The PDK used here is IHP SG13G2 with a modified .lib file: the timing, capacitance and power values were changed, while the .lef, .gds and wire RC files are unchanged. All results below are for the modified .lib, and differ from what the original PDK gives.

File: src/rtl/id_ex_stage.sv
// ID/EX pipeline register with load-use hazard detection and EX/MEM, MEM/WB
// operand forwarding onto the ALU operands and store data.

module id_ex_fwd #(
  parameter int FWD_EN = 1
) (
  input  logic [4:0]  rs,
  input  logic [31:0] rs_data,
  input  logic        exmem_regwrite,
  input  logic [4:0]  exmem_rd,
  input  logic [31:0] exmem_result,
  input  logic        memwb_regwrite,
  input  logic [4:0]  memwb_rd,
  input  logic [31:0] memwb_data,
  output logic [31:0] fwd_data
);
  logic ex_hit, wb_hit;

  // x0 is hardwired zero, so a producer targeting it never forwards
  assign ex_hit = (FWD_EN != 0) && exmem_regwrite && (exmem_rd != 5'd0) && (exmem_rd == rs);
  assign wb_hit = (FWD_EN != 0) && memwb_regwrite && (memwb_rd != 5'd0) && (memwb_rd == rs);

  always_comb begin
    fwd_data = rs_data;
    if (ex_hit)      fwd_data = exmem_result;
    else if (wb_hit) fwd_data = memwb_data;
  end
endmodule

module id_ex_stage #(
  parameter int FWD_EN = 1
) (
  input  logic        clk,
  input  logic        reset_n,
  input  logic        stall_in,
  input  logic        flush_in,
  input  logic        in_valid,
  input  logic [4:0]  in_rs1,
  input  logic [4:0]  in_rs2,
  input  logic [4:0]  in_rd,
  input  logic [31:0] in_rs1_data,
  input  logic [31:0] in_rs2_data,
  input  logic [31:0] in_imm,
  input  logic [3:0]  in_alu_ctrl,
  input  logic        in_alusrc,
  input  logic        in_regwrite,
  input  logic        in_memread,
  input  logic        in_memwrite,
  input  logic        in_memtoreg,
  input  logic        exmem_regwrite,
  input  logic [4:0]  exmem_rd,
  input  logic [31:0] exmem_result,
  input  logic        memwb_regwrite,
  input  logic [4:0]  memwb_rd,
  input  logic [31:0] memwb_data,
  output logic [31:0] A,
  output logic [31:0] B,
  output logic [3:0]  Control_in,
  output logic        ex_valid,
  output logic        ex_regwrite,
  output logic        ex_memread,
  output logic        ex_memwrite,
  output logic        ex_memtoreg,
  output logic [4:0]  ex_rd,
  output logic [31:0] ex_store_data,
  output logic        hazard_stall
);
  typedef struct packed {
    logic        valid;
    logic [4:0]  rs1, rs2, rd;
    logic [31:0] rs1_data, rs2_data, imm;
    logic [3:0]  alu_ctrl;
    logic        alusrc, regwrite, memread, memwrite, memtoreg;
  } idex_t;

  idex_t r, dec;

  assign dec = '{valid: in_valid, rs1: in_rs1, rs2: in_rs2, rd: in_rd,
                 rs1_data: in_rs1_data, rs2_data: in_rs2_data, imm: in_imm,
                 alu_ctrl: in_alu_ctrl, alusrc: in_alusrc, regwrite: in_regwrite,
                 memread: in_memread, memwrite: in_memwrite, memtoreg: in_memtoreg};

  // Load in EX whose destination the decoding instruction reads
  assign hazard_stall = ex_valid && ex_memread && (r.rd != 5'd0) && in_valid &&
                        ((r.rd == in_rs1) || (r.rd == in_rs2));

  // A bubble is the all-zero register image
  always_ff @(posedge clk or negedge reset_n) begin
    if (!reset_n)          r <= '0;
    else if (flush_in)     r <= '0;
    else if (stall_in)     r <= r;
    else if (hazard_stall) r <= '0;
    else                   r <= dec;
  end

  logic [1:0][4:0]  op_rs;
  logic [1:0][31:0] op_data, op_fwd;

  assign op_rs   = {r.rs2, r.rs1};
  assign op_data = {r.rs2_data, r.rs1_data};

  for (genvar g = 0; g < 2; g++) begin : g_fwd
    id_ex_fwd #(.FWD_EN(FWD_EN)) u_fwd (
      .rs(op_rs[g]), .rs_data(op_data[g]),
      .exmem_regwrite(exmem_regwrite), .exmem_rd(exmem_rd), .exmem_result(exmem_result),
      .memwb_regwrite(memwb_regwrite), .memwb_rd(memwb_rd), .memwb_data(memwb_data),
      .fwd_data(op_fwd[g])
    );
  end

  assign A             = op_fwd[0];
  assign B             = r.alusrc ? r.imm : op_fwd[1];
  assign ex_store_data = op_fwd[1];
  assign Control_in    = r.alu_ctrl;
  assign ex_valid      = r.valid;
  assign ex_regwrite   = r.regwrite & r.valid;
  assign ex_memread    = r.memread  & r.valid;
  assign ex_memwrite   = r.memwrite & r.valid;
  assign ex_memtoreg   = r.memtoreg & r.valid;
  assign ex_rd         = r.rd;
endmodule
File: config.mk
export PLATFORM = ihp-sg13g2
export DESIGN_NAME = id_ex_stage
export DESIGN_NICKNAME = d
export VERILOG_FILES = /design/src/rtl/id_ex_stage.sv
export SDC_FILE = /design/constraint.sdc
export NUM_CORES = 1
export LEC_CHECK = 0
export BUFFER_PORTS_ARGS = -buffer_cell sg13g2_buf_2
export CORE_MARGIN = 24
export CORE_UTILIZATION = 53
export CTS_CLUSTER_DIAMETER = 80
export DETAILED_ROUTE_END_ITERATION = 7
export LIB_FILES = /design/modified/sg13g2_stdcell_typ_1p20V_25C.lib
export PLACE_DENSITY_LB_ADDON = 0.05
export SETUP_SLACK_MARGIN = 0.4
export SYNTH_ARGS = -nofsm -noshare
export SYNTH_HDL_FRONTEND = slang
export SYNTH_SLANG_ARGS = --single-unit
File: constraint.sdc
create_clock -name clk -period 1.1 [get_ports clk]
set_clock_uncertainty 0.05 [all_clocks]
set_input_delay 0.11 -clock clk [delete_from_list [all_inputs] [get_ports clk]]
set_output_delay 0.11 -clock clk [all_outputs]
set_load 0.005 [all_outputs]
File: ihp-sg13g2_excerpts/config.mk
# Some lines of ihp-sg13g2/config.mk
# A value set with ?= is a default, which the design's own settings replace.
export DONT_USE_CELLS += \
sg13g2_lgcp_1 \
sg13g2_sighold \
sg13g2_slgcp_1 \
sg13g2_dfrbp_2
export IO_PLACER_V ?= Metal2
export IO_PLACER_H ?= Metal3
export MIN_ROUTING_LAYER    ?= Metal2
export MAX_ROUTING_LAYER    ?= Metal5
File: ihp-sg13g2_excerpts/tech.lef
# Some lines of ihp-sg13g2/lef/sg13g2_tech.lef
LAYER Metal2
  TYPE ROUTING ;
  DIRECTION VERTICAL ;
  PITCH 0.48 ;
  WIDTH 0.20 ;
END Metal2
LAYER Metal3
  TYPE ROUTING ;
  DIRECTION HORIZONTAL ;
  PITCH 0.42 ;
  WIDTH 0.20 ;
END Metal3
LAYER Metal4
  TYPE ROUTING ;
  DIRECTION VERTICAL ;
  PITCH 0.48 ;
  WIDTH 0.20 ;
END Metal4
LAYER Metal5
  TYPE ROUTING ;
  DIRECTION HORIZONTAL ;
  PITCH 0.42 ;
  WIDTH 0.20 ;
END Metal5
# Some lines of ihp-sg13g2/lef/sg13g2_stdcell.lef
SITE CoreSite
  CLASS CORE ;
  SIZE 0.48 BY 3.78 ;
END CoreSite
File: ihp-sg13g2_excerpts/setRC.tcl
# Some lines of ihp-sg13g2/setRC.tcl
# kohm/um and pF/um, for estimates until the routed wires are extracted.
set_layer_rc -layer Metal2 -resistance 2.53519E-03 -capacitance 1.69121E-04
set_layer_rc -layer Metal3 -resistance 1.54329E-03 -capacitance 1.82832E-04
set_layer_rc -layer Metal4 -resistance 6.31424E-04 -capacitance 1.66454E-04
set_layer_rc -layer Metal5 -resistance 6.84051E-04 -capacitance 8.57431E-05
set_wire_rc -signal -resistance 2.07259E-03 -capacitance 1.73072E-04
set_wire_rc -clock -resistance 2.48603E-03 -capacitance 1.44812E-04
File: ihp-sg13g2_excerpts/modified/cells.lib
/* Modified .lib (not the original IHP SG13G2 values) */
/* An excerpt, not the whole library; the values are the modified ones that the flow read. Cells:
   for some kinds of gate, the type with the most total area after synthesis (run 1). Some cells of
   the worst setup path after layout (run 1) are included. Some of that path's arcs have their delay
   table, with only the index points near the path's slews and loads. Of an arc's conditions, only
   those that set its delay on the path are kept. The other tables are samples, cut to their first
   index points. Everything else is left out. */
/* /design/modified/sg13g2_stdcell_typ_1p20V_25C.lib (modified) */
library (sg13g2_stdcell_typ_1p20V_25C) {
  delay_model : table_lookup;
  capacitive_load_unit (1,pf);
  leakage_power_unit : "1pW";
  time_unit : "1ns";
  voltage_unit : "1V";
  nom_voltage : 1.2;
  power_lut_template (POWER_7x7ds1) {
    variable_1 : input_transition_time;
    variable_2 : total_output_net_capacitance;
  }
  lu_table_template (TIMING_DELAY_7x7ds1) {
    variable_1 : input_net_transition;
    variable_2 : total_output_net_capacitance;
  }
  power_lut_template (passive_POWER_7x1ds1) {
    variable_1 : input_transition_time;
  }
  cell (sg13g2_a21oi_1) {
    area : 9.072;
    cell_leakage_power : 49.2251;
    pin (Y) {
      direction : "output";
      function : "!((A1*A2)+B1)";
      max_capacitance : 0.3;
      internal_power () {
        related_pin : "B1";
        rise_power (POWER_7x7ds1) {
          index_1 ("0.0186, 0.0966");
          index_2 ("0.001, 0.0234, 0.039");
          values ( \
            "0.0025355, 0.00304138, 0.00299471", \
            "0.00246829, 0.00276001, 0.00281431" \
          );
        }
      }
    }
    pin (A1) {
      direction : "input";
      capacitance : 0.00277281;
    }
    pin (A2) {
      direction : "input";
      capacitance : 0.00280553;
    }
    pin (B1) {
      direction : "input";
      capacitance : 0.00264803;
    }
  }
  cell (sg13g2_a221oi_1) {
    area : 14.5152;
    pin (Y) {
      direction : "output";
      function : "!((A1*A2)+(B1*B2)+C1)";
      max_capacitance : 0.3;
      timing () {
        related_pin : "B1";
        timing_sense : negative_unate;
        timing_type : combinational;
        when : "(A1 * !A2 * B2 * !C1)";
        cell_rise (TIMING_DELAY_7x7ds1) {
          index_1 ("0.0186, 0.0966");
          index_2 ("0.001, 0.0234, 0.039");
          values ( \
            "0.0811203, 0.251797, 0.368719", \
            "0.103789, 0.277058, 0.394487" \
          );
        }
      }
    }
    pin (A1) {
      direction : "input";
      capacitance : 0.00272923;
    }
    pin (A2) {
      direction : "input";
      capacitance : 0.00276227;
    }
    pin (B1) {
      direction : "input";
      capacitance : 0.00269057;
    }
    pin (B2) {
      direction : "input";
      capacitance : 0.00277894;
    }
    pin (C1) {
      direction : "input";
      capacitance : 0.00262743;
    }
  }
  cell (sg13g2_and2_1) {
    area : 9.072;
    cell_leakage_power : 48.1635;
    pin (X) {
      direction : "output";
      function : "(A*B)";
      max_capacitance : 0.3;
      timing () {
        related_pin : "A";
        timing_sense : positive_unate;
        timing_type : combinational;
        cell_rise (TIMING_DELAY_7x7ds1) {
          index_1 ("0.0186, 0.0966");
          index_2 ("0.001, 0.0234");
          values ( \
            "0.0404415, 0.0824", \
            "0.0600772, 0.102629" \
          );
        }
      }
    }
    pin (A) {
      direction : "input";
      capacitance : 0.00195777;
    }
    pin (B) {
      direction : "input";
      capacitance : 0.00195281;
    }
  }
  cell (sg13g2_buf_1) {
    area : 7.2576;
    cell_leakage_power : 44.1268;
    pin (X) {
      direction : "output";
      function : "A";
      max_capacitance : 0.3;
    }
    pin (A) {
      direction : "input";
      capacitance : 0.00181071;
    }
  }
  cell (sg13g2_buf_2) {
    area : 9.072;
    pin (X) {
      direction : "output";
      function : "A";
      max_capacitance : 0.6;
      timing () {
        related_pin : "A";
        timing_sense : positive_unate;
        timing_type : combinational;
        cell_rise (TIMING_DELAY_7x7ds1) {
          index_1 ("0.174, 0.3294, 0.6408");
          index_2 ("0.001, 0.0468");
          values ( \
            "0.0965411, 0.156152", \
            "0.125289, 0.188368", \
            "0.164768, 0.235954" \
          );
        }
      }
    }
    pin (A) {
      direction : "input";
      capacitance : 0.00209541;
    }
  }
  cell (sg13g2_dfrbpq_1) {
    area : 48.9888;
    cell_leakage_power : 296.099;
    pin (Q) {
      direction : "output";
      function : "IQ";
      max_capacitance : 0.3;
    }
    pin (CLK) {
      direction : "input";
      capacitance : 0.00249271;
      internal_power () {
        rise_power (passive_POWER_7x1ds1) {
          index_1 ("0.0186, 0.0966, 0.174");
          values ( \
            "0.0142504, 0.013752, 0.0137861" \
          );
        }
      }
    }
    pin (D) {
      direction : "input";
      capacitance : 0.00127766;
    }
    pin (RESET_B) {
      direction : "input";
      capacitance : 0.00457799;
    }
    ff (IQ,IQN) {
      clear : "RESET_B'";
      clocked_on : "CLK";
      next_state : "D";
    }
  }
  cell (sg13g2_dfrbpq_2) {
    area : 50.8032;
    pin (Q) {
      direction : "output";
      function : "IQ";
      max_capacitance : 0.6;
      timing () {
        related_pin : "CLK";
        timing_sense : non_unate;
        timing_type : rising_edge;
        cell_rise (TIMING_DELAY_7x7ds1) {
          index_1 ("0.0186, 0.0966");
          index_2 ("0.001, 0.0468");
          values ( \
            "0.095463, 0.13637", \
            "0.116866, 0.157767" \
          );
        }
      }
    }
    pin (CLK) {
      direction : "input";
      capacitance : 0.00250115;
    }
    pin (D) {
      direction : "input";
      capacitance : 0.00128095;
    }
    pin (RESET_B) {
      direction : "input";
      capacitance : 0.00461765;
    }
    ff (IQ,IQN) {
      clear : "RESET_B'";
      clocked_on : "CLK";
      next_state : "D";
    }
  }
  cell (sg13g2_inv_1) {
    area : 5.4432;
    cell_leakage_power : 30.2415;
    pin (Y) {
      direction : "output";
      function : "!(A)";
      max_capacitance : 0.3;
      timing () {
        related_pin : "A";
        timing_sense : negative_unate;
        timing_type : combinational;
        cell_rise (TIMING_DELAY_7x7ds1) {
          index_1 ("0.0186, 0.0966, 0.174");
          index_2 ("0.001, 0.0234, 0.039");
          values ( \
            "0.0215929, 0.0891417, 0.134544", \
            "0.0418251, 0.133748, 0.180959", \
            "0.0519323, 0.169082, 0.221799" \
          );
        }
      }
    }
    pin (A) {
      direction : "input";
      capacitance : 0.0029248;
    }
  }
  cell (sg13g2_mux2_1) {
    area : 18.144;
    cell_leakage_power : 118.243;
    pin (X) {
      direction : "output";
      function : "(!S*A0)+(S*A1)";
      max_capacitance : 0.3;
      timing () {
        related_pin : "A0";
        timing_sense : positive_unate;
        timing_type : combinational;
        cell_rise (TIMING_DELAY_7x7ds1) {
          index_1 ("0.0186, 0.0966");
          index_2 ("0.001, 0.0234");
          values ( \
            "0.0653205, 0.123709", \
            "0.0946831, 0.153347" \
          );
        }
      }
      internal_power () {
        related_pin : "S";
        rise_power (POWER_7x7ds1) {
          index_1 ("0.0186, 0.0966, 0.174");
          index_2 ("0.001, 0.0234");
          values ( \
            "0.0150674, 0.0156992", \
            "0.0149158, 0.0155156", \
            "0.014864, 0.0153463" \
          );
        }
      }
    }
    pin (A0) {
      direction : "input";
      capacitance : 0.00239127;
    }
    pin (A1) {
      direction : "input";
      capacitance : 0.00248076;
    }
    pin (S) {
      direction : "input";
      capacitance : 0.00434327;
    }
  }
  cell (sg13g2_nand2_1) {
    area : 7.2576;
    cell_leakage_power : 28.436;
    pin (Y) {
      direction : "output";
      function : "!(A*B)";
      max_capacitance : 0.3;
    }
    pin (A) {
      direction : "input";
      capacitance : 0.00213559;
    }
    pin (B) {
      direction : "input";
      capacitance : 0.00220381;
    }
  }
  cell (sg13g2_nand3_1) {
    area : 9.072;
    pin (Y) {
      direction : "output";
      function : "!(A*B*C)";
      max_capacitance : 0.3;
      timing () {
        related_pin : "C";
        timing_sense : negative_unate;
        timing_type : combinational;
        cell_fall (TIMING_DELAY_7x7ds1) {
          index_1 ("0.0966, 0.174");
          index_2 ("0.001, 0.0234");
          values ( \
            "0.0505647, 0.136495", \
            "0.0609323, 0.152612" \
          );
        }
      }
    }
    pin (A) {
      direction : "input";
      capacitance : 0.00213103;
    }
    pin (B) {
      direction : "input";
      capacitance : 0.00222702;
    }
    pin (C) {
      direction : "input";
      capacitance : 0.00220459;
    }
  }
  cell (sg13g2_nor2b_1) {
    area : 9.072;
    cell_leakage_power : 63.8264;
    pin (Y) {
      direction : "output";
      function : "!(A+!B_N)";
      max_capacitance : 0.3;
    }
    pin (A) {
      direction : "input";
      capacitance : 0.00239725;
    }
    pin (B_N) {
      direction : "input";
      capacitance : 0.00185806;
    }
  }
  cell (sg13g2_nor2b_2) {
    area : 12.7008;
    pin (Y) {
      direction : "output";
      function : "!(A+!B_N)";
      max_capacitance : 0.6;
      timing () {
        related_pin : "B_N";
        timing_sense : positive_unate;
        timing_type : combinational;
        cell_fall (TIMING_DELAY_7x7ds1) {
          index_1 ("0.0186, 0.0966");
          index_2 ("0.0468, 0.078, 0.1296");
          values ( \
            "0.114204, 0.145997, 0.198024", \
            "0.147503, 0.179356, 0.231389" \
          );
        }
      }
    }
    pin (A) {
      direction : "input";
      capacitance : 0.00465075;
    }
    pin (B_N) {
      direction : "input";
      capacitance : 0.00219799;
    }
  }
  cell (sg13g2_o21ai_1) {
    area : 9.072;
    cell_leakage_power : 54.4552;
    pin (Y) {
      direction : "output";
      function : "!((A1+A2)*B1)";
      max_capacitance : 0.3;
      timing () {
        related_pin : "A1";
        timing_sense : negative_unate;
        timing_type : combinational;
        cell_rise (TIMING_DELAY_7x7ds1) {
          index_1 ("0.0186, 0.0966");
          index_2 ("0.001, 0.0234");
          values ( \
            "0.0541416, 0.181138", \
            "0.0772321, 0.207386" \
          );
        }
      }
    }
    pin (A1) {
      direction : "input";
      capacitance : 0.00286582;
    }
    pin (A2) {
      direction : "input";
      capacitance : 0.00283951;
    }
    pin (B1) {
      direction : "input";
      capacitance : 0.00272819;
    }
  }
  cell (sg13g2_or4_1) {
    area : 14.5152;
    cell_leakage_power : 67.0189;
    pin (X) {
      direction : "output";
      function : "(A+B+C+D)";
      max_capacitance : 0.3;
      timing () {
        related_pin : "D";
        timing_sense : positive_unate;
        timing_type : combinational;
        cell_fall (TIMING_DELAY_7x7ds1) {
          index_1 ("0.0186, 0.0966");
          index_2 ("0.001, 0.0234, 0.039");
          values ( \
            "0.143531, 0.231988, 0.274722", \
            "0.169908, 0.258725, 0.301071" \
          );
        }
      }
    }
    pin (A) {
      direction : "input";
      capacitance : 0.00188913;
    }
    pin (B) {
      direction : "input";
      capacitance : 0.00182292;
    }
    pin (C) {
      direction : "input";
      capacitance : 0.001799;
    }
    pin (D) {
      direction : "input";
      capacitance : 0.00173907;
    }
  }
  cell (sg13g2_xnor2_1) {
    area : 14.5152;
    pin (Y) {
      direction : "output";
      function : "!(A^B)";
      max_capacitance : 0.3;
      timing () {
        related_pin : "B";
        timing_sense : non_unate;
        timing_type : combinational;
        cell_rise (TIMING_DELAY_7x7ds1) {
          index_1 ("0.0186, 0.0966");
          index_2 ("0.001, 0.0234");
          values ( \
            "0.0443116, 0.169397", \
            "0.0709128, 0.20325" \
          );
        }
      }
    }
    pin (A) {
      direction : "input";
      capacitance : 0.00494718;
    }
    pin (B) {
      direction : "input";
      capacitance : 0.00447771;
    }
  }
  cell (sg13g2_xor2_1) {
    area : 14.5152;
    cell_leakage_power : 97.953;
    pin (X) {
      direction : "output";
      function : "(A^B)";
      max_capacitance : 0.3;
    }
    pin (A) {
      direction : "input";
      capacitance : 0.00505584;
    }
    pin (B) {
      direction : "input";
      capacitance : 0.00451934;
    }
  }
}
Results with the modified .lib:
# After elaboration in Yosys (flattened, before gate mapping)
# Cells that the tools add are included.
[word_totals]
regBits = 121
latch_bits = 0
ramBits = 0
romBits = 0
input_bits = 201
out_inout_bits = 111
wordCells = 46
memories = 0
[classes]
addsub = 0
multipliers = 0
n_div = 0
magnitude_cmp = 0
n_eq_ne = 7
shift = 0
n_mux = 8
n_bitwise = 4
reduce_logical = 14
[op_table]
columns = ["op", "n"]
rows = [
  ["121-bit 2-to-1 mux", 3],
  ["32-bit 2-to-1 mux", 5],
  ["5-bit == test", 6],
  ["5-bit nonzero test", 3],
  ["1-bit logical AND", 10],
  ["1-bit AND", 4],
  ["2-bit by 1-bit != test with 1-bit output, second input constant", 1],
  ["1-bit logical OR", 1],
]

# Depth between registers and ports, before layout
# Gate-level depths: netlist (run 1).
[depth]
word_depth = 8
depth_mapped = 8
ltp_nobuf = 5

# Cells and area by module
# A second synthesis (run 1) with hierarchy kept.
[unflattened]
cells_unflattened = 1284
hier_area_um2 = 19915.7
[by_module_without_submodules]
columns = ["mod", "n_inst", "cells_per_inst", "area_per_inst_um2", "seq_area_each_um2"]
rows = [
  ["id_ex_stage", 1, 1102, 16606.2, 5927.6],
  ["id_ex_fwd at g_fwd[0].u_fwd", 1, 91, 1658.4, 0.0],
  ["id_ex_fwd at g_fwd[1].u_fwd", 1, 91, 1651.1, 0.0],
]

# Least setup slack after synthesis (run 1)
# Ideal clock, no wire load.
[synth_path]
path_type = "input -> output"
start = "in exmem_rd[1]"
end = "out B[10]"
t_arrival_ns = 0.821
t_required_ns = 0.940
setup_slack_ns = 0.119
cell_stages = 8
n_path_buf = 3
cell_sequence = "or4_1 > o21ai_1 > or4_1 > buf_8 > nor2b_2 > buf_8 > buf_8 > a221oi_1"
[synth_between]
elab_chain_cells = 5
elab_cells_between_ends = 6
cone_classes = "eq/ne (1); mux (2); reduce/logical (3)"
[synth_rtl]
columns = ["item", "line_no", "text"]
rows = [
  ["start: declaration", "51", "input logic [4:0] exmem_rd,"],
  ["5-bit nonzero test", "20", "assign ex_hit = (FWD_EN != 0) && exmem_regwrite && (exmem_rd != 5'd0) && (exmem_rd == rs);"],
  ["1-bit logical AND", "20", ""],
  ["1-bit logical AND *", "20", ""],
  ["32-bit 2-to-1 mux *", "25", "if (ex_hit) fwd_data = exmem_result;"],
  ["32-bit 2-to-1 mux *", "112", "assign B = r.alusrc ? r.imm : op_fwd[1];"],
  ["end: declaration", "57", "output logic [31:0] B,"],
]
# Every way passes the cells marked *; elsewhere a longest branch is shown, timed or not.

# Worst setup path in the final report (run 1)
[layout_path]
start = "reg r, in the netlist op_rs[6]"
end = "out B[29]"
[layout_between]
elab_chain_cells = 5
elab_cells_between_ends = 7
cone_classes = "eq/ne (2); mux (3); reduce/logical (2)"
[layout_rtl]
columns = ["item", "line_no", "text"]
rows = [
  ["start: declaration", "76", "idex_t r, dec;"],
  ["start signal: assignment", "91", "else if (stall_in) r <= r;"],
  ["5-bit == test", "21", "assign wb_hit = (FWD_EN != 0) && memwb_regwrite && (memwb_rd != 5'd0) && (memwb_rd == rs);"],
  ["1-bit logical AND", "21", ""],
  ["32-bit 2-to-1 mux", "26", "else if (wb_hit) fwd_data = memwb_data;"],
  ["32-bit 2-to-1 mux *", "25", ""],
  ["32-bit 2-to-1 mux *", "112", ""],
]
# Marks and branches as above.

# Cells and area after synthesis (run 1), for the excerpt's cell types
[synth_cell_usage]
columns = ["cell", "n", "area_um2"]
rows = [
  ["dfrbpq_1", 121, 5927.6],
  ["a21oi_1", 218, 1977.7],
  ["mux2_1", 64, 1161.2],
  ["o21ai_1", 122, 1106.8],
  ["nor2b_1", 121, 1097.7],
  ["nand2_1", 122, 885.4],
  ["buf_1", 79, 573.4],
  ["a221oi_1", 33, 479.0],
  ["inv_1", 66, 359.3],
  ["xor2_1", 21, 304.8],
  ["buf_2", 26, 235.9],
  ["xnor2_1", 8, 116.1],
  ["and2_1", 5, 45.4],
  ["or4_1", 2, 29.0],
  ["nand3_1", 3, 27.2],
  ["nor2b_2", 1, 12.7],
  ["other types (9)", 94, 959.8],
  ["total", 1106, 15299.0],
]

# Worst setup path after layout (run 1), arc by arc
# With extracted wires. A load is pins plus wire; the timer also models wire resistance, so a delay can differ from the table's value at that load.
[layout_launch]
path_type = "register -> output"
launch_clock_arrival_ns = 0.2724
[layout_arcs]
columns = ["cell", "arc", "edge_in_out", "input_wire_delay_ns", "input_transition_ns", "fanout", "load_cap_pF", "cell_delay_ns"]
rows = [
  ["dfrbpq_2", "CLK->Q", "rise->rise", 0.0000, 0.0193, 4, 0.0334, 0.1242],
  ["xnor2_1", "B->Y", "rise->rise", 0.0008, 0.0447, 1, 0.0150, 0.1331],
  ["nand3_1", "C->Y", "rise->fall", 0.0003, 0.1410, 1, 0.0064, 0.0779],
  ["or4_1", "D->X", "fall->fall", 0.0001, 0.0505, 1, 0.0099, 0.1894],
  ["buf_8", "A->X", "fall->fall", 0.0002, 0.0636, 2, 0.0336, 0.0785],
  ["nor2b_2", "B_N->Y", "fall->fall", 0.0013, 0.0236, 7, 0.0675, 0.1366],
  ["buf_2", "A->X", "fall->fall", 0.0009, 0.1108, 4, 0.0213, 0.1062],
  ["a221oi_1", "B1->Y", "fall->rise", 0.0003, 0.0381, 1, 0.0120, 0.1706],
  ["buf_2", "A->X", "rise->rise", 0.0003, 0.1782, 1, 0.0082, 0.1066],
]
[layout_capture]
t_arrival_ns = 1.4000
t_required_ns = 0.9400
setup_slack_ns = -0.4600

Results with the modified .lib:
==> results.md, run 1 <==
* Fmax at around 0.64 GHz
* Metal3 wire len at 26,500 um
* DP Worst Slack at -0.227 ns
* Total GRT Usage at 15.7%
* Metal2 usage at 40.8%
* Crit path DAT at ~1.4 ns
* RSZ-0062 raised after global routing: yes
* CTS tree: built
* WHS at a little under 0.03 ns
* Synthesized instance count at about 1.1k
* Mapped cell area at 0.0153 mm^2
* Metal4 usage at 2.06%
* Worst R2R Start: ex_rd[4]
* Status: complete, but fails checks
* R2r endpoint: op_data[62]
* Cells on worst reg2reg path at 11
* Die width at 218 um
* Pins Over Slew Limit at 0
* Fin crit share at 142%
* Reg clk slew, reported paths at ~0.020 ns
* Final Wtd Congestion at just under 0.6
* CP bufs+invs at 3
* DR DRC count at 0
* # rows at 44
* #FFs+latches synth at 121
* Share of cells above drive strength 1 at about 38%
* Syn Nets at between 1k and 1.5k
* Design Area, Final at 0.0262 mm^2
* Vias in the first global route at approximately 11k
* Starting DRC count in detailed routing at between 1k and 1.5k
* Worst Hold Launch: in_rs1_data[21]
* YS warnings at 1
* I/O Buffers at 311
* CP cell instances: xnor2_1 > nand3_1 > or4_1 > buf_8 > nor2b_2 > buf_2 > a221oi_1 > buf_2
* Critical path type: reg2out
* Global route overflow at 0
* Slack of the critical path at -0.460 ns
* Max-slew headroom at 89.8%
* Root Driver: buf_8
* Ant diodes at 0
* Chip height at around 220 um
* Maximum clock insertion buffer count at 3
* Layout fillers at between 600 and 700
* H-tree levels at 5
* Worst hold path class: in2reg
* Setup violators final at 136
* Post-route ant nets at 0
* R2R Setup Slk at -0.11 ns
* Leakage power total at 0.216 uW
* Slowest-stage cell, CP: or4_1
* Vias post-DR at 12.7k
* Max-fanout violation count at 1
* TritonRoute pass-1 iters at 5
* Most frequent CP cell: buf_2
* Synth-to-layout area growth at 71.2%
* Vias/cell at 7.16
* Post-route minimum period at around 1.6 ns
* Max_cap viols at 0
* Crit start category: register
* Worst EP required at 0.94 ns
* Peak VDD IR at ~39 mV
* Metal4 routed WL at 11,600 um
* Metal2 wire length at approximately 32,000 um
* Core box area at 0.0282 mm^2
* Hold Fails Final Rpt at 0
* DP HPWL at 39,000 um
* Largest net degree at the start of global routing at 17
* Worst hold endpoint: op_data[21]
* CTS Buf Count at between 40 and 50
* CP delay by family, top: simple AND/OR/NAND/NOR gates
* Worst skew pair latency at 0.27 ns
* Slew @ Worst Pin at about 0.26 ns
* Metal3 Use GR at 22.3%
* Pwr dens at around 700 mW/mm^2
* Placed Area at 0.0190 mm^2
* Synth cell types at 25
* Final wirelength at 70,700 um
* IO Count at between 300 and 400
* Initial antenna violation count at 0
* Max Fanout on Critical Path at 7
* Register area share after synthesis at between 30% and 40%
* Busiest layer in global routing: Metal2
* Syn avg cell area at 13.8 um^2
* CP peak stage delay at around 0.19 ns
* WHS Path Cells at 4
* CP Capture Type: output pin
* Global-route wire length before repair at between 80,000 and 90,000 um
* Violated checks: fanout limit, setup timing
* Final net count at between 1.5k and 2k
* Initial Util at between 50% and 60%
* Die Area at between 0.04 and 0.05 mm^2
* CTS sink count at roughly 120
* Tap Count at 0
* WL per Instance at between 30 and 40 um
-- final cells by class --
type / instances / area [um^2] / share of cell area (%)
Inverter: 66 / 359 / 1.37
Timing Repair Buffer: 733 / 9720 / 37.1
Sequential cell: 121 / 5950 / 22.7
Clock buffer: 49 / 1500 / 5.74
Clock inverter: 7 / 38.1 / 0.145
Multi-Input combinational cell: 798 / 8620 / 32.9
-- where the power goes --
group          switching, uW  internal [uW]
registers                114           8050
clock network           1740           5120
logic                   1210           1780
total                   3070          15000
-- layer usage --
layer,vias to the layer above,part of all wire (%)
Metal1,5186,-
Metal2,6125,46
Metal3,1368,37
Metal4,18,16
Metal5,-,0.14
-- repair_timing --
item	4_1_cts	5_1_grt
pin swaps	144	124
setup endpoints to repair	219	224
hold endpoints to repair	104	1
setup buffers	38	21
hold buffers	105	1
resized for setup	322	132
-- state kept, by name, indices dropped and copies added (netlist names) --
| register | count |
|---|---|
| Control_in | 4 |
| ex_rd | 5 |
| ex_valid | 1 |
| op_data | 64 |
| op_rs | 10 |
| r | 37 |
-- cells in the final DEF, fill, tap and decap left out --
master,netlist,layout
xor2_1,21,21
a22oi_1,1,1
xnor2_1,8,8
dfrbpq_1,121,108
a221oi_1,33,33
buf_2,26,358
o21ai_1,122,122
and2_2,0,1
dfrbpq_2,0,13
nand3_1,3,3
and2_1,5,4
or2_1,1,1
nor3_1,35,23
buf_4,8,6
mux2_1,64,64
inv_1,66,73
a21oi_2,0,96
nor2b_1,121,121
nor4_2,0,4
buf_8,8,101
nor2_1,35,16
dlygate4sd3_1,0,106
a21oi_1,218,122
or4_1,2,2
buf_1,79,152
buf_16,0,59
nand4_1,1,1
nor2_2,0,19
nand2_1,122,122
nand2b_1,1,1
nor2b_2,1,1
nor3_2,0,12
-- cells by family (layout without fill, tap and decap cells) --
| logic type | count (synthesis) | in the layout | share of synthesized area [%] |
|---|---|---|---|
| compound gates | 374 | 374 | 23.4 |
| xor+xnor | 29 | 29 | 2.75 |
| buf+inv | 187 | 855 | 9.63 |
| flops | 121 | 121 | 38.7 |
| mux | 64 | 64 | 7.59 |
| simple gates | 331 | 331 | 17.9 |
-- synthesized netlist by cell type --
cell	instances	area share [%]
mux2_1	64	7.6
inv_1	66	2.3
buf_1	79	3.7
nor2_1	35	1.7
nor3_1	35	2.1
and2_1	5	0.30
or2_1	1	0.059
nor2b_1	121	7.2
xnor2_1	8	0.76
xor2_1	21	2.0
nor4_1	4	0.28
nand3_1	3	0.18
o21ai_1	122	7.2
buf_2	26	1.5
nand2_1	122	5.8
buf_4	8	0.76
a21oi_1	218	13
a221oi_1	33	3.1
or4_1	2	0.19
nand2b_1	1	0.059
nor2b_2	1	0.083
buf_8	8	1.2
nand4_1	1	0.071
a22oi_1	1	0.071
dfrbpq_1	121	39
-- how the worst max path moves through the flow --
stage	end	slack (ns)	depth (start not counted)	from
6_report	B[29]	-0.46	8	op_rs[6]
5_1_grt	B[24]	-0.50	10	op_rs[6]
4_1_cts	B[21]	-0.29	7	op_rs[8]
3_5_place_dp	B[31]	-0.23	8	exmem_rd[1]
3_3_place_gp	B[22]	-0.22	8	exmem_rd[1]
2_1_floorplan	B[10]	0.13	8	exmem_rd[1]
-- tightest hold or removal path: stages --
cell	delay, ns
buf_2	0.05
nor2b_1	0.07
o21ai_1	0.05
a21oi_1	0.05
-- stage by stage --
stage	cells	utilization [%]	setup TNS (ns)	total power (uW)
global placement	1553	67.4	-14.52	9940
global route	1774	93.0	-44.73	18300
detailed placement	1553	67.4	-15.72	9970
finish	1774	93.0	-35.80	18000
CTS	1752	88.6	-23.83	17300
floorplan	1106	-	0	9140
No activity file was read; power rests on OpenSTA's default activity.
==> inputs of run 2 (changes only) <==
==> constraint.sdc (replaced) <==
create_clock -name clk -period 1.1 [get_ports clk]
set_clock_uncertainty 0.05 [all_clocks]
set_input_delay 0.055 -clock clk [delete_from_list [all_inputs] [get_ports clk]]
set_output_delay 0.055 -clock clk [all_outputs]
set_load 0.005 [all_outputs]
Results with the modified .lib:
==> results.md, run 2 (synthesis results as in run 1) <==
* Pwr dens at 684 mW/mm^2 (-0.54%)
* DP HPWL at 38,400 um (-1.3%)
* Share of cells above drive strength 1 at 37.7% (-0.051 points)
* Vias in the first global route at 10.9k (-1.6%)
* CP peak stage delay at 0.17 ns (-0.02 ns)
* Violated checks: fanout limit, setup timing
* Starting DRC count in detailed routing at 1,591 (+15%)
* Final net count at 1,980 (+0.51%)
* Slack of the critical path at -0.319 ns (+0.141 ns)
* CP delay by family, top: compound AO/OA/AOI/OAI gates
* Crit start category: register
* CP bufs+invs at 4 (+1)
* Fmax at 0.705 GHz (+10%)
* Critical path type: reg2out
* Worst skew pair latency at 0.27 ns (about the same)
* Total GRT Usage at 15.6% (-0.15 points)
* Metal3 wire len at 26,100 um (-1.6%)
* Worst R2R Start: ex_rd[0]
* Max FFs per register at 64 (unchanged)
* Slew @ Worst Pin at 0.214 ns (-0.0425 ns)
* Peak VDD IR at 11.2 mV (-71%)
* Largest net degree at the start of global routing at 17 (unchanged)
* Worst Setup SP: op_rs[6]
* Layout fillers at 581 (-3.3%)
* RSZ-0062 raised after global routing: yes
* Status: complete, but fails checks
* Chip height at 218 um (unchanged)
* # rows at 44 (unchanged)
* Global-route wire length before repair at 84,300 um (-0.68%)
* Tap Count at 0 (unchanged)
* Initial antenna violation count at 0 (unchanged)
* CTS Buf Count at 49 (unchanged)
* Post-route minimum period at 1.42 ns (-0.141 ns)
* R2R Setup Slk at -0.15 ns (-0.04 ns)
* Worst Hold Launch: flush_in
* Leakage power total at 0.208 uW (-3.9%)
* Root Driver: buf_8
* CP cell instances: or2_1 > a221oi_1 > buf_2 > and2_2 > buf_8 > buf_16 > a21oi_2 > a221oi_1 > buf_2
* Max-slew headroom at 91.5% (+1.7 points)
* Vias/cell at 7.17 (+0.20%)
* Final Wtd Congestion at 0.592 (about the same)
* Die Area at 0.0475 mm^2 (unchanged)
* Reg clk slew, reported paths at 0.02 ns (about the same)
* CTS tree: built
* Metal2 wire length at 33,200 um (+2.2%)
* Setup violators final at 192 (+41%)
* Global route overflow at 0 (unchanged)
* IO Count at 312 (unchanged)
* Die width at 218 um (unchanged)
* Worst EP required at 1.00 ns (+0.06 ns)
* Pins Over Slew Limit at 0 (unchanged)
* Vias post-DR at 12.8k (+0.93%)
* CP Capture Type: output pin
* Seq. cell area at 0.00595 mm^2 (about the same)
* Fin crit share at 129% (-13 points)
* Ant diodes at 0 (unchanged)
* H-tree levels at 5 (unchanged)
* Commonest non-fill, non-tap cells in the layout: buf_2, buf_1, dlygate4sd3_1
* Crit path DAT at 1.31 ns (-0.09 ns)
* Max_cap viols at 0 (unchanged)
* Max-fanout violation count at 1 (unchanged)
* Worst hold path class: in2reg
* Core box area at 0.0282 mm^2 (unchanged)
* Slowest-stage cell, CP: a221oi_1
* DP Worst Slack at -0.125 ns (+0.102 ns)
* TritonRoute pass-1 iters at 5 (unchanged)
* I/O Buffers at 311 (unchanged)
* Metal4 routed WL at 11,100 um (-4.6%)
* WL per Instance at 39.5 um (-0.85%)
* CTS sink count at 121 (unchanged)
* Max Fanout on Critical Path at 7 (unchanged)
* Commonest non-fill, non-tap cell in the layout: buf_2
* Hold Fails Final Rpt at 0 (unchanged)
* Final setup TNS at -27.67 ns (+8.13 ns)
* DR DRC count at 0 (unchanged)
* Synth-to-layout area growth at 72.9%
* Initial Util at 54.3% (unchanged)
* Final wirelength at 70,600 um (-0.13%)
* Multi-input logic area at 0.00868 mm^2 (+0.72%)
* Maximum clock insertion buffer count at 3 (unchanged)
* Post-route ant nets at 0 (unchanged)
## run 2: cell types whose count changed in the layout (fill, tap and decap cells not counted), sizes merged
| cell | before | now |
|---|---|---|
| dlygate4sd3 | 106 | 127 |
| buf | 676 | 668 |
## run 2: per-layer routing
| layer | track usage [%] | share of wire [%] | up-vias |
|---|---|---|---|
| Metal5 | 0 | 0.36 | - |
| Metal3 | 21.8 | 37 | 1417 |
| Metal4 | 0.765 | 16 | 33 |
| Metal1 | - | - | 5219 |
| Metal2 | 42.1 | 47 | 6146 |
## run 2: timing repair
item / in CTS / in global routing
hold buffers: 127 / 0
endpoints found under the hold margin: 124 / 0
gates resized for setup: 267 / 178
setup buffers: 30 / 30
endpoints found under the setup margin: 218 / 243
pin swaps: 74 / 150
gates cloned: 0 / 0
## run 2: per-stage QoR
stage / hold slack, ns / power [uW] / utilization (%) / cells / area, um^2
2_1_floorplan: 0.0603 / 9150 / - / 1106 / 15900
3_3_place_gp: 0.113 / 9930 / 67.3 / 1541 / 19000
3_5_place_dp: 0.118 / 9950 / 67.3 / 1541 / 19000
4_1_cts: 0.00356 / 17300 / 87.8 / 1757 / 24700
5_1_grt: 0.0304 / 18400 / 93.9 / 1787 / 26500
6_report: 0.0255 / 18100 / 93.9 / 1787 / 26500
## run 2: worst paths after layout
kind,to,cells after the start
min in group asynchronous,r[40],3
worst max-delay path,B[19],9
worst min register to register,r[28],2
max in group asynchronous,r[17],4
worst min-delay path,op_data[52],3
worst max register to register,op_data[26],13
## run 2: area by class of cell
type / instances / share of cell area (%)
timing repair buffer: 743 / 37.4
multi-input combinational: 798 / 32.8
sequential: 121 / 22.5
clock buffer: 52 / 5.77
inverter: 66 / 1.36
clock inverter: 7 / 0.144
## run 2: power by group
| part | total (uW) | internal (uW) | switching (uW) |
|---|---|---|---|
| logic | 3030 | 1810 | 1220 |
| registers | 8160 | 8050 | 112 |
| clock network | 6910 | 5160 | 1750 |
## run 2: worst reg2reg max path: stages (launching register included)
cell	delay [ns]
dfrbpq_2	0.13
buf_1	0.06
xor2_1	0.09
nor2_1	0.10
a22oi_1	0.10
buf_1	0.07
buf_1	0.05
buf_2	0.06
buf_8	0.07
buf_16	0.07
buf_16	0.06
buf_8	0.05
o21ai_1	0.12
a21oi_1	0.09
==> inputs of run 3 (changes only) <==
--- a/config.mk
+++ b/config.mk
@@ -5,6 +5,7 @@
 export SDC_FILE = /design/constraint.sdc
 export NUM_CORES = 1
 export LEC_CHECK = 0
+export ABC_AREA = 1
 export BUFFER_PORTS_ARGS = -buffer_cell sg13g2_buf_2
 export CORE_MARGIN = 24
 export CORE_UTILIZATION = 53
Results with the modified .lib:
==> results.md, run 3 <==
* Status: complete, but fails checks
* Violated checks: fanout limit, setup timing
* Vias post-DR at 9,915 (-23%)
* Register area share after synthesis at 38.1% (-0.61 points)
* Syn avg cell area at 14.1 um^2 (+2.0%)
* Main combinational cell family by area after synthesis: simple AND/OR/NAND/NOR gates
* Metal2 wire length at 26,500 um (-20%)
* Share of cells above drive strength 1 at 40.6% (+2.8 points)
* Largest net degree at the start of global routing at 17 (unchanged)
* #FFs+latches synth at 121 (unchanged)
* Initial antenna violation count at 0 (unchanged)
* Uppermost routed layer: Metal5
* Maximum clock insertion buffer count at 3 (unchanged)
* CP cell instances: xnor2_1 > nand3_1 > nor2_2 > nand2_2 > buf_8 > buf_8 > nand3_1 > nand3_1 > nand2_2 > buf_2
* Worst EP required at 1.00 ns (about the same)
* Die width at 219 um (+0.62%)
* Switching Power at 2470 uW (-20%)
* Max FFs per register at 64 (unchanged)
* Internal at 14,700 uW (-2.4%)
* Sw frac at 14.4% (-2.6 points)
* Fin crit share at 104% (-25 points)
* Final wirelength at 52,400 um (-26%)
* Vias/cell at 5.82 (-19%)
* Final setup TNS at -0.768 ns (+26.90 ns)
* Metal3 wire len at 23,700 um (-9.2%)
* Top area cells in the synthesized netlist: dfrbpq_1, nand3_1, nand2_1
* Core box area at 0.0284 mm^2 (+0.85%)
* XOR/XNOR share of the synthesized area at 1.87% (-0.88 points)
* TritonRoute pass-1 iters at 5 (unchanged)
* Gate power share at 13.3% (-3.4 points)
* CTS tree: built
* CP bufs+invs at 3 (-1)
* Top cells by count, synth: nand2_1, nand3_1, nand2_2
* Global-route wire length before repair at 73,400 um (-13%)
* Multiplexer share of the synthesized area at 0% (-7.6 points)
* Initial Util at 54.7% (+0.40 points)
* Reg clk slew, reported paths at 0.02 ns (about the same)
* Slew @ Worst Pin at 0.246 ns (+0.0322 ns)
* Ant diodes at 0 (unchanged)
* H-tree levels at 5 (unchanged)
* Max-fanout violation count at 1 (unchanged)
* # rows at 44 (unchanged)
* Pwr dens at 697 mW/mm^2 (+1.9%)
* Total GRT Usage at 13.6% (-2.0 points)
* Commonest non-fill, non-tap cell in the layout: buf_2
* Layout fillers at 953 (+64%)
* DR DRC count at 0 (unchanged)
* Die Area at 0.0481 mm^2 (+1.2%)
* WL per Instance at 30.8 um (-22%)
* Crit path DAT at 1.04 ns (-0.27 ns)
* Peak VDD IR at 10.9 mV (-2.5%)
* Slack of the critical path at -0.0469 ns (+0.272 ns)
* IO Count at 312 (unchanged)
* CP delay by family, top: simple AND/OR/NAND/NOR gates
* Final net count at 1,900 (-4.0%)
* Tap Count at 0 (unchanged)
* Clock power share at 38.9% (+0.7 points)
* Vias in the first global route at 10.1k (-8.1%)
* Max Fanout on Critical Path at 7 (unchanged)
* Mapped cell area at 0.0155 mm^2 (+1.6%)
* Largest area contributor in the netlist: dfrbpq_1
* Compound-Gate Fraction of Synth Area at 0.175% (-23 points)
* Chip height at 219 um (+0.62%)
* Final Wtd Congestion at 0.605 (+2.1%)
* CP peak stage delay at 0.11 ns (-0.06 ns)
* Most frequent CP cell: nand3_1
* Synthesized instance count at 1,102 (-0.36%)
* Post-route minimum period at 1.15 ns (-0.272 ns)
* Crit start category: register
* Starting DRC count in detailed routing at 719 (-55%)
* Synth-to-layout area growth at 58.0%
* Slowest-stage cell, CP: dfrbpq_2
* Pins Over Slew Limit at 0 (unchanged)
* RSZ-0062 raised after global routing: yes
* Sequential power share at 47.8% (+2.7 points)
* DP HPWL at 37,100 um (-3.6%)
* YS warnings at 1 (unchanged)
* I/O Buffers at 311 (unchanged)
* Hold Fails Final Rpt at 0 (unchanged)
* Simple-gate share of the synthesized area at 49.5% (+32 points)
* Root Driver: buf_8
* Post-synth top area share at 38.1% (-0.61 points)
* Global route overflow at 0 (unchanged)
* Worst hold path class: in2reg
* Syn Nets at 1,303 (-0.31%)
* Max-slew headroom at 90.2% (-1.3 points)
* Max_cap viols at 0 (unchanged)
* CTS Buf Count at 49 (unchanged)
* Setup violators final at 53 (-72%)
* Fin util at 86.4% (-7.5 points)
* CP Capture Type: output pin
* Metal4 routed WL at 2260 um (-80%)
* Most frequent cell after synthesis: nand2_1
* Leakage power total at 0.236 uW (+14%)
* Top_reg_cell synth: dfrbpq_1
* Commonest non-fill, non-tap cells in the layout: buf_2, nand3_1, nand2_1
* CTS sink count at 121 (unchanged)
* Fmax at 0.872 GHz (+24%)
* Post-route ant nets at 0 (unchanged)
* Critical path type: reg2out
* Synth cell types at 24 (-4.0%)
* Worst skew pair latency at 0.27 ns (about the same)
## run 3: layout make-up
class	instances	area (um^2)	share of cell area, %
clock buffer	49	1500	6.12
timing repair buffer	646	8760	35.7
multi-input combinational	864	8150	33.2
sequential	121	5950	24.2
clock inverter	7	38.1	0.155
inverter	17	158	0.643
## run 3: logic make-up after synthesis
kind of cell / count (synthesis)
DFF: 121
xor gates and xnor gates: 20
AOI/OAI and AO/OA: 3
and+or+nand+nor: 841
buffers and inverters: 117
## run 3: tightest hold or removal path: stages
cell     delay [ns]
buf_2          0.04
nor2_1         0.08
buf_1          0.10
nand3_1        0.03
nand2_1        0.02
## run 3: metal layers
layer | up-vias | GRT usage [%]
Metal5 | - | 0
Metal2 | 4700 | 32.3
Metal4 | 6 | 0.503
Metal3 | 323 | 22.5
Metal1 | 4886 | -
## run 3: stage by stage
step	worst slack, ns	std cells	hold WS, ns	area, um^2	total power (uW)
5_1_grt	-0.123	1704	0.0424	24600	17500
6_report	-0.0469	1704	0.0342	24600	17100
4_1_cts	-0.0283	1684	0.00818	23100	16800
3_5_place_dp	0.0980	1475	0.102	18100	9840
3_3_place_gp	0.121	1475	0.101	18100	9820
2_1_floorplan	0.401	1102	0.0595	15500	9020
## run 3: timing repair
item                                   4_1_cts  5_1_grt
pin swaps                                   31       35
setup endpoints to repair                  218      219
hold buffers                               124        0
setup buffers                               29       20
resized for setup                          166      138
endpoints found under the hold margin      122        0
## run 3: power groups by stage
stage / clock (uW) / sequential [uW] / combinational [uW]
global route: 6920 / 8190 / 2430
detailed placement: 0 / 8200 / 1640
floorplan: 0 / 8170 / 850
finish: 6670 / 8180 / 2280
global placement: 0 / 8190 / 1630
CTS: 6660 / 8160 / 2030
## run 3: final timing paths
check / slack, ns / startpoint / to / cells after the start
worst max-delay path: -0.05 / op_rs[8] / B[8] / 10
worst min-delay path: 0.03 / stall_in / op_data[24] / 5
worst max register to register: 0.17 / ex_rd[2] / op_data[55] / 14
worst min register to register: 0.11 / op_data[28] / op_data[28] / 2
max in group asynchronous: 0.65 / reset_n / Control_in[0] / 3
min in group asynchronous: 0.04 / reset_n / op_data[62] / 2
